--- config.mk ---
export PLATFORM = ihp-sg13g2
export DESIGN_NAME = booth_mul
export DESIGN_NICKNAME = d
export VERILOG_FILES = /design/src/rtl/arith_pkg.sv /design/src/rtl/booth_step.sv /design/src/rtl/booth_mul.sv
export SDC_FILE = /design/constraint.sdc
export NUM_CORES = 1
export LEC_CHECK = 0
export BUFFER_PORTS_ARGS = -buffer_cell sg13g2_buf_2
export CAP_MARGIN = 20
export CORE_ASPECT_RATIO = 1.25
export CORE_MARGIN = 24
export CORE_UTILIZATION = 51
export DETAILED_ROUTE_END_ITERATION = 12
export HOLD_SLACK_MARGIN = 0.12
export PLACE_DENSITY = 0.76
export SLEW_MARGIN = 15
export SYNTH_ARGS = -nofsm -noshare
export SYNTH_HDL_FRONTEND = slang
export SYNTH_SLANG_ARGS = --single-unit
--- constraint.sdc ---
create_clock -name clk -period 3.7 [get_ports clk]
set_input_delay 0.74 -clock clk [delete_from_list [all_inputs] [get_ports clk]]
set_output_delay 0.74 -clock clk [all_outputs]
set_load 0.01 [all_outputs]
--- src/rtl/arith_pkg.sv ---
// Types and constants shared by the sequential arithmetic blocks (Booth multiplier, non-restoring divider).
package arith_pkg;

  typedef enum logic {
    IDLE = 1'b0,
    RUN  = 1'b1
  } state_t;

  localparam int DEFAULT_WIDTH = 32;

  // Counter wide enough to hold 0..w inclusive.
  function automatic int cnt_width(input int w);
    return $clog2(w + 1);
  endfunction

endpackage

--- src/rtl/booth_step.sv ---
// One radix-2 Booth iteration: conditional add/subtract of M into A, then an arithmetic
// right shift of {A,Q,q_1}.
module booth_step
  import arith_pkg::*;
#(
  parameter int WIDTH = DEFAULT_WIDTH
) (
  input  logic [WIDTH:0]   a,
  input  logic [WIDTH-1:0] q,
  input  logic             q_1,
  input  logic [WIDTH-1:0] m,
  output logic [WIDTH:0]   a_nxt,
  output logic [WIDTH-1:0] q_nxt,
  output logic             q_1_nxt,
  output logic             do_add,
  output logic             do_sub
);

  logic [WIDTH:0] m_ext;
  logic [WIDTH:0] sum;

  // A is one bit wider than M so that subtracting the most negative M cannot overflow.
  assign m_ext = {m[WIDTH-1], m};

  always_comb begin
    sum    = a;
    do_add = 1'b0;
    do_sub = 1'b0;
    case ({q[0], q_1})
      2'b10: begin
        sum    = a - m_ext;
        do_sub = 1'b1;
      end
      2'b01: begin
        sum    = a + m_ext;
        do_add = 1'b1;
      end
      default: ;
    endcase
  end

  assign a_nxt   = {sum[WIDTH], sum[WIDTH:1]};
  assign q_nxt   = {sum[0], q[WIDTH-1:1]};
  assign q_1_nxt = q[0];

endmodule

--- src/rtl/booth_mul.sv ---
// Sequential signed radix-2 Booth multiplier: one multiplier bit per clock, full
// double-width product, and counts of the add/subtract operations performed.
module booth_mul
  import arith_pkg::*;
#(
  parameter  int WIDTH = DEFAULT_WIDTH,
  localparam int CW    = cnt_width(WIDTH)
) (
  input  logic               clk,
  input  logic               rst_n,
  input  logic               start,
  input  logic [WIDTH-1:0]   multiplicand,
  input  logic [WIDTH-1:0]   multiplier,
  output logic [2*WIDTH-1:0] product,
  output logic               busy,
  output logic               done,
  output logic [CW-1:0]      num_add,
  output logic [CW-1:0]      num_sub
);

  state_t           state, state_nxt;
  logic [WIDTH-1:0] m_reg;
  logic [WIDTH:0]   a_reg, a_nxt;
  logic [WIDTH-1:0] q_reg, q_nxt;
  logic             q_1_reg, q_1_nxt;
  logic [CW-1:0]    count;
  logic             do_add, do_sub;
  logic             last;

  booth_step #(.WIDTH(WIDTH)) u_step (
    .a       (a_reg),
    .q       (q_reg),
    .q_1     (q_1_reg),
    .m       (m_reg),
    .a_nxt   (a_nxt),
    .q_nxt   (q_nxt),
    .q_1_nxt (q_1_nxt),
    .do_add  (do_add),
    .do_sub  (do_sub)
  );

  assign last = (count == CW'(WIDTH - 1));
  assign busy = (state == RUN);

  always_ff @(posedge clk or negedge rst_n) begin
    if (!rst_n) state <= IDLE;
    else        state <= state_nxt;
  end

  always_comb begin
    state_nxt = state;
    case (state)
      IDLE:    if (start) state_nxt = RUN;
      RUN:     if (last)  state_nxt = IDLE;
      default: state_nxt = IDLE;
    endcase
  end

  // Start is only looked at in IDLE, so a request during RUN leaves the latches alone.
  always_ff @(posedge clk or negedge rst_n) begin
    if (!rst_n) begin
      m_reg   <= '0;
      a_reg   <= '0;
      q_reg   <= '0;
      q_1_reg <= 1'b0;
      count   <= '0;
      num_add <= '0;
      num_sub <= '0;
      product <= '0;
      done    <= 1'b0;
    end else if (state == IDLE) begin
      if (start) begin
        m_reg   <= multiplicand;
        a_reg   <= '0;
        q_reg   <= multiplier;
        q_1_reg <= 1'b0;
        count   <= '0;
        num_add <= '0;
        num_sub <= '0;
        done    <= 1'b0;
      end
    end else begin
      a_reg   <= a_nxt;
      q_reg   <= q_nxt;
      q_1_reg <= q_1_nxt;
      count   <= count + CW'(1);
      if (do_add) num_add <= num_add + CW'(1);
      if (do_sub) num_sub <= num_sub + CW'(1);
      if (last) begin
        product <= {a_nxt[WIDTH-1:0], q_nxt};
        done    <= 1'b1;
      end
    end
  end

endmodule

# == Word-level counts from Yosys, hierarchy flattened ==
# Index checks and enable logic that the tools add are counted.
# totals
regBits,182
in_bits,67
out_inout_bits,78
elab_cells,48
# classes
add_sub_neg,5
n_eq_ne,6
n_mux,20
bitwise,1
n_reduce_logical,6
# op_table
operator,n
$mux W33,2
$pmux W33 S2,1
$mux W32,2
$mux W6,6
$add A33 B33 Y33,1
$sub A33 B33 Y33,1
$add A6 B1 Y6 const B,3
$reduce_and A2 Y1,5
$mux W1,8
$eq A6 B5 Y1 const B,1
$ne A2 B1 Y1 const B,3
$eq A2 B1 Y1 const B,1
$eq A2 B2 Y1 const B,1
$pmux W1 S2,1
$reduce_bool A2 Y1,1
$not A1 Y1,1

# == Logic depth before layout (Yosys ltp) ==
# Gate-level depths: netlist of run 1.
# depth
word_depth,4
mapped_depth,27
mapped_depth_nobuf,21

# == Modules after synthesis ==
# A second synthesis of run 1 with hierarchy kept.
# hier_totals
cells_unflattened,1397
area_unflattened_um2,21616.5
# modules_own_cells
module,instances,cells_per_inst,area_each_um2,seq_area_each_um2
booth_mul,1,595,13661.0,8916.0
booth_step,1,802,7955.5,0.0

# == Least setup slack after synthesis of run 1 ==
# OpenSTA, ideal clock, no wires.
# synth_path
path_type,reg-to-reg
startpoint,register m_reg[5]
endpoint,register a_reg[28]
setup_ns,0.128
arrival_time_ns,2.913
slack_ns,0.659
path_stages_with_launch,24
n_path_buf,2
cell_sequence,dfrbpq_1 > buf_16 > nor4_2 > nand3_1 > buf_4 > nor4_2 > mux2_1 > o21ai_1 > a221oi_1 > a22oi_1 > o21ai_1 > o21ai_1 > a21oi_2 > o21ai_1 > a21oi_2 > o21ai_1 > a21oi_2 > a221oi_1 > o21ai_1 > a221oi_1 > or3_1 > a21oi_2 > xnor2_1 > o21ai_1
# synth_between
elab_chain_cells,3
# synth_rtl
item,line_no,rtl
"start, declared",booth_mul.sv:22,logic [WIDTH-1:0] m_reg;
"start signal, assigned",booth_mul.sv:73,m_reg <= multiplicand;
$add A33 B33 Y33 or $sub A33 B33 Y33 (tied branches),"booth_step.sv:35, booth_step.sv:31",
$pmux W33 S2 *,booth_step.sv:29,"case ({q[0], q_1})"
$mux W33 *,booth_mul.sv:71,end else if (state == IDLE) begin
"end signal, assigned",booth_mul.sv:83,a_reg <= a_nxt;
"end, declared",booth_mul.sv:23,"logic [WIDTH:0] a_reg, a_nxt;"
# Every way passes the cells marked *; elsewhere a longest branch is shown, timed or not.
# A chain may end at the register's enable or synchronous reset.

# == Worst setup path after layout of run 1 ==
# layout_path
startpoint,register m_reg[1]
endpoint,register product[63]
# layout_between
elab_chain_cells,2
# layout_rtl
item,line_no,rtl
$add A33 B33 Y33 or $sub A33 B33 Y33 (tied branches),"booth_step.sv:35, booth_step.sv:31",
$pmux W33 S2 *,booth_step.sv:29,
"end signal, assigned",booth_mul.sv:90,"product <= {a_nxt[WIDTH-1:0], q_nxt};"
"end, declared",booth_mul.sv:14,"output logic [2*WIDTH-1:0] product,"
# Marks and branches as above.

==> results.cfg, run 1 <==
[status]
status = complete, but fails checks
violations = max-fanout violations

[sta]
tns_ns = 0
hold_slack_ns = 0.2824
timing.slew.headroom_pct = 85.29
post-route-period-util_pct = 94.06
skew_ns = 0.008833
fanout_violations = 1
min_period_ns = 3.480
fmax_ghz = 0.2873
setup_viol = 0
tightest_slew_ns = 0.3689
slew_violations = 0
fin_ws_ns = 0.2199
hold_viol = 0

[worst_setup_path]
endpoint_kind = register
cpPeakStageDelay_ns = 0.28
r2r_cells = 22
critPathKind = reg2reg
crit_buf_inv = 4
path_cells = or4_1 -> nor3_2 -> and4_1 -> buf_1 -> buf_2 -> nand3_1 -> buf_1 -> xnor2_1 -> nand2_1 -> a22oi_1 -> nor3_1 -> a21o_1 -> a221oi_1 -> or3_1 -> inv_1 -> a221oi_1 -> or3_1 -> a21o_1 -> a22oi_1 -> nand2b_1 -> nand4_1 -> mux2_1
required_ns = 3.95
reg2reg_slack_ns = 0.22
setup.worst_path.start_class = register
rr_endpoint = product[63]$_DFFE_PN0P_
critPathTopFamily = simple AND/OR/NAND/NOR gates
critPathMaxFanout = 7
worstPathArrival_ns = 3.73
cpMaxStageDelayCell = and4_1
r2r-start = m_reg[1]$_DFFE_PN0P_

[grt]
grt.overflow.total = 0
grt_antenna_before_repair = 0
grt.total_usage_pct = 9.517
grt_pass1_wl_mm = 72.44
grt_start_max_net_pins = 17
grt_pass1_vias = 10870

[hold_path]
hp-class = reg2reg
hold_start = product[44]$_DFFE_PN0P_
hold_path_end = product[44]$_DFFE_PN0P_
hold_path_depth = 2

[final_layout]
register_area_um2 = 8867
nNetsFinal = 1736
areaGrowthSynthToFinish_pct = 14.64
layout_commonest_cell = dfrbpq_1
largest_reg_flops = 64
fillCellCount = 2111
multi_input_area_um2 = 11160
regMostFlops = product
layout_common_cells = dfrbpq_1, buf_1, o21ai_1, buf_2, nand2_1
diodes = 0
drive_gt1_share_pct = 13.65
layout.cells.non_filler = 1678

[placed_design]
gp_congestion = 0.5414
hpwl_mm = 36.79
dp_cells = 1597
place_ws_ns = 0.1735
numPortBuffers = 144

[route]
ant_nets = 0
drcViolationCount = 0
num_vias = 11080
routed_wl_mm = 47.07
drtIter0Drc = 674
avgRoutedWirePerCell_um = 28.05
viasPerCell = 6.601
dr.pass1.iters = 7

[clock_tree]
h-tree-depth = 5
cts-root-buf = buf_8
clk_latency_ns = 0.38
cts_sinks = 181
hold_buffers = 0
cts_tree = done
cts_made_buffers = 49
cts_buffer_depth = 3
cts.reportedPaths.clkPinSlew_ns = 0.03

[yosys]
syn_area_um2 = 21400
syn-num-nets = 1490
ys_seq_elements = 181
syn_avg_cell_area_um2 = 15.04
synthFlopType = dfrbpq_1
ys_types = 36
synthTopCellsByArea = dfrbpq_1, o21ai_1, mux2_1, xnor2_1, nand2_1
yosysWarnings = 1
yosysTopAreaCell = dfrbpq_1
synth_top_area_share_pct = 41.43
yosysSeqAreaShare_pct = 41.43
synth_cells = 1423

[run]
maxCapViolCount = 0

[die]
ios = 145
initial_core_util_pct = 52.48
coreArea_um2 = 40790
design.die.area_um2 = 64060
well_tap_count = 0
die_h_um = 277.0
dieWidth_um = 231.2
num_rows = 59
-- routing by layer --
| layer | global-route usage, % | share of wire (%) | vias to the layer above | wire length (um) |
|---|---|---|---|---|
| Metal1 | - | - | 5562 | - |
| Metal2 | 23.79 | 50 | 5080 | 23360 |
| Metal3 | 14.93 | 45 | 431 | 20970 |
| Metal4 | 0.3464 | 5.8 | 4 | 2734 |
| Metal5 | 0 | 0.011 | - | 5 |
-- tightest hold or removal path: cells and delay by family (launching register included) --
| family | cells | cell delay [ns] |
|---|---|---|
| DFF | 1 | 0.17 |
| AOI/OAI and AO/OA | 1 | 0.04 |
| and+or+nand+nor | 1 | 0.04 |
-- through the flow --
step	cell area (um^2)	utilization, %
5_1_grt	24540	60.16
3_5_place_dp	22750	55.79
3_3_place_gp	22750	55.79
4_1_cts	24320	59.62
6_report	24540	60.16
2_1_floorplan	21400	-
-- worst max-delay path by stage --
stage / from / endpoint / slack, ns / cells past startpoint
after floorplan: m_reg[5]$_DFFE_PN0P_ / a_reg[28]$_DFFE_PN0P_ / 0.66 / 23
final: m_reg[1]$_DFFE_PN0P_ / product[63]$_DFFE_PN0P_ / 0.22 / 22
after global placement: m_reg[4]$_DFFE_PN0P_ / a_reg[30]$_DFFE_PN0P_ / 0.22 / 22
after detailed placement: m_reg[4]$_DFFE_PN0P_ / product[63]$_DFFE_PN0P_ / 0.17 / 20
after CTS: m_reg[4]$_DFFE_PN0P_ / product[62]$_DFFE_PN0P_ / 0.12 / 21
after global routing: m_reg[1]$_DFFE_PN0P_ / a_reg[28]$_DFFE_PN0P_ / -0.02 / 23
-- Yosys cell counts (2+ instances only) --
master,instances
dfrbpq_1,181
o21ai_1,162
nand2_1,146
nor2_1,91
a21oi_1,86
buf_1,86
mux2_1,80
xnor2_1,78
nand3_1,70
and2_1,60
nor3_1,50
inv_1,48
a221oi_1,31
buf_2,30
a21o_1,29
xor2_1,27
a22oi_1,25
nand2b_1,24
nor2b_1,15
nor4_1,15
nand4_1,12
or2_1,11
buf_4,10
or3_1,10
and4_1,7
or4_1,7
and3_1,6
nand3b_1,6
a21oi_2,5
nand2_2,3
nor2_2,3
nor4_2,3
buf_8,2
nor3_2,2
-- cell families after synthesis --
logic type      count (synthesis)  synth area share [%]
mux                            80                 6.782
simple gates                  541                 22.18
compound gates                338                 15.94
buf+inv                       178                 6.553
xor+xnor                      105                 7.121
flops                         181                 41.43
-- final cells by class --
cell class                      instances  area share (%)
Clock inverter                         11          0.2440
Multi-Input combinational cell       1064           45.47
Clock buffer                           49           6.130
Inverter                               49           1.094
Sequential cell                       181           36.14
Timing Repair Buffer                  324           10.93
-- what timing repair did --
item | CTS | global route
endpoints found under the setup margin | 0 | 10
gates resized for setup | 0 | 7
setup buffers | 0 | 21
Power of run 1 is left out: the tool's default activity adds up to more than one toggle a clock period on the data nets, which glitch-free logic cannot reach.
==> inputs of run 2 (changes only) <==
--- a/config.mk
+++ b/config.mk
@@ -12,8 +12,9 @@
 export CORE_UTILIZATION = 51
 export DETAILED_ROUTE_END_ITERATION = 12
 export HOLD_SLACK_MARGIN = 0.12
-export PLACE_DENSITY = 0.76
+export PLACE_DENSITY = 0.72
 export SLEW_MARGIN = 15
 export SYNTH_ARGS = -nofsm -noshare
 export SYNTH_HDL_FRONTEND = slang
 export SYNTH_SLANG_ARGS = --single-unit
+export TNS_END_PERCENT = 1
==> results.cfg, run 2 (synthesis results as in run 1) <==
[status]
status = complete, but fails checks
violations = max-fanout violations

[worst_setup_path]
r2r_cells = 23
setup.worst_path.start_class = register
cp-startpoint = m_reg[4]$_DFFE_PN0P_
endpoint = a_reg[28]$_DFFE_PN0P_
critPathMaxFanout = 8
worstPathArrival_ns = 3.66
cpMaxStageDelayCell = or4_1
cp_common_cell = o21ai_1
path_cells = or4_1 -> nor3_2 -> buf_2 -> buf_1 -> a221oi_1 -> nor2_1 -> or4_1 -> nand2b_1 -> o21ai_1 -> buf_1 -> nand2_2 -> a21oi_2 -> o21ai_1 -> a21oi_2 -> o21ai_1 -> a21oi_2 -> a221oi_1 -> o21ai_1 -> a221oi_1 -> or3_1 -> a21oi_2 -> xnor2_1 -> o21ai_1
r2r-start = m_reg[4]$_DFFE_PN0P_
rr_endpoint = a_reg[28]$_DFFE_PN0P_
critPathKind = reg2reg
cpPeakStageDelay_ns = 0.31
endpoint_kind = register
required_ns = 3.93
reg2reg_slack_ns = 0.27

[grt]
grt_start_max_net_pins = 17
grt.overflow.total = 0
grt.total_usage_pct = 9.536
grt_pass1_vias = 10820
grt_pass1_wl_mm = 72.58
grt_antenna_before_repair = 0

[final_layout]
nNetsFinal = 1727
layout_commonest_cell = dfrbpq_1
largest_reg_flops = 64
diodes = 0
areaGrowthSynthToFinish_pct = 14.11
layout_common_cells = dfrbpq_1, o21ai_1, buf_1, buf_2, nand2_1
drive_gt1_share_pct = 13.42
fillCellCount = 2173
postLayoutCoreUtil_pct = 59.89
regMostFlops = product

[sta]
timing.slew.headroom_pct = 86.52
hold_viol = 0
hold_slack_ns = 0.2816
tns_ns = 0
slew_violations = 0
min_period_ns = 3.427
skew_ns = 0.01759
setup_viol = 0
fmax_ghz = 0.2918
post-route-period-util_pct = 92.62
fin_ws_ns = 0.2730
rsz0062_at_grt = no
tightest_slew_ns = 0.3380
fanout_violations = 1

[clock_tree]
h-tree-depth = 5
cts_sinks = 181
clk_latency_ns = 0.38
cts_tree = done
cts_made_buffers = 49
cts_buffer_depth = 3
cts.reportedPaths.clkPinSlew_ns = 0.03
cts-root-buf = buf_8
hold_buffers = 0

[route]
num_vias = 10990
ant_nets = 0
routed_wl_mm = 46.82
drtIter0Drc = 781
viasPerCell = 6.582
drcViolationCount = 0
dr.pass1.iters = 5
avgRoutedWirePerCell_um = 28.05

[die]
design.die.area_um2 = 64060
num_rows = 59
dieWidth_um = 231.2
initial_core_util_pct = 52.48
ios = 145
well_tap_count = 0
die_h_um = 277.0
coreArea_um2 = 40790

[run]
maxCapViolCount = 0

[hold_path]
hold_start = product[54]$_DFFE_PN0P_
hp-class = reg2reg

[placed_design]
numPortBuffers = 144
gp_congestion = 0.5398
place_ws_ns = 0.3118
hpwl_mm = 36.70
==> run 2: layout make-up <==
class	instances	area [um^2]	share of cell area (%)
clock buffers	49	1504	6.158
repair buffers	315	2584	10.58
flip-flops and latches	181	8869	36.31
multi-input cells	1064	11140	45.61
clock inverters	11	59.88	0.2451
inverters	49	268.5	1.099
==> run 2: what timing repair did <==
action                     4_1_cts  5_1_grt
setup buffers                    0        8
resized for setup                0        4
setup endpoints to repair        0        3
==> run 2: worst min-delay path by stage <==
stage	endpoint	cells past startpoint	slack (ns)
2_1_floorplan	a_reg[2]$_DFFE_PN0P_	2	0.27
3_3_place_gp	product[44]$_DFFE_PN0P_	2	0.27
3_5_place_dp	product[31]$_DFFE_PN0P_	2	0.28
4_1_cts	product[54]$_DFFE_PN0P_	2	0.29
5_1_grt	product[49]$_DFFE_PN0P_	2	0.30
6_report	product[54]$_DFFE_PN0P_	2	0.28
==> run 2: routing by layer <==
metal / vias to the layer above / wire (um) / track usage (%)
Metal5: - / 23 / 0
Metal4: 4 / 2173 / 0.1698
Metal2: 5068 / 23770 / 24.24
Metal1: 5542 / - / -
Metal3: 372 / 20850 / 14.78
==> run 2: worst max-delay path: cells and delay by family (launching register included) <==
kind / cells / cell delay (ns)
AO/OA/AOI/OAI: 12 / 1.46
flip-flops: 1 / 0.23
buffers and inverters: 3 / 0.44
XOR/XNOR: 1 / 0.12
AND/OR/NAND/NOR: 7 / 1.05
==> run 2: through the flow <==
| step | instances | cell area, um^2 |
|---|---|---|
| after CTS | 1661 | 24350 |
| after global placement | 1601 | 22790 |
| after detailed placement | 1601 | 22790 |
| final | 1669 | 24430 |
| after floorplan | 1423 | 21400 |
| after global routing | 1669 | 24430 |
Power of run 2 is left out for the same reason.
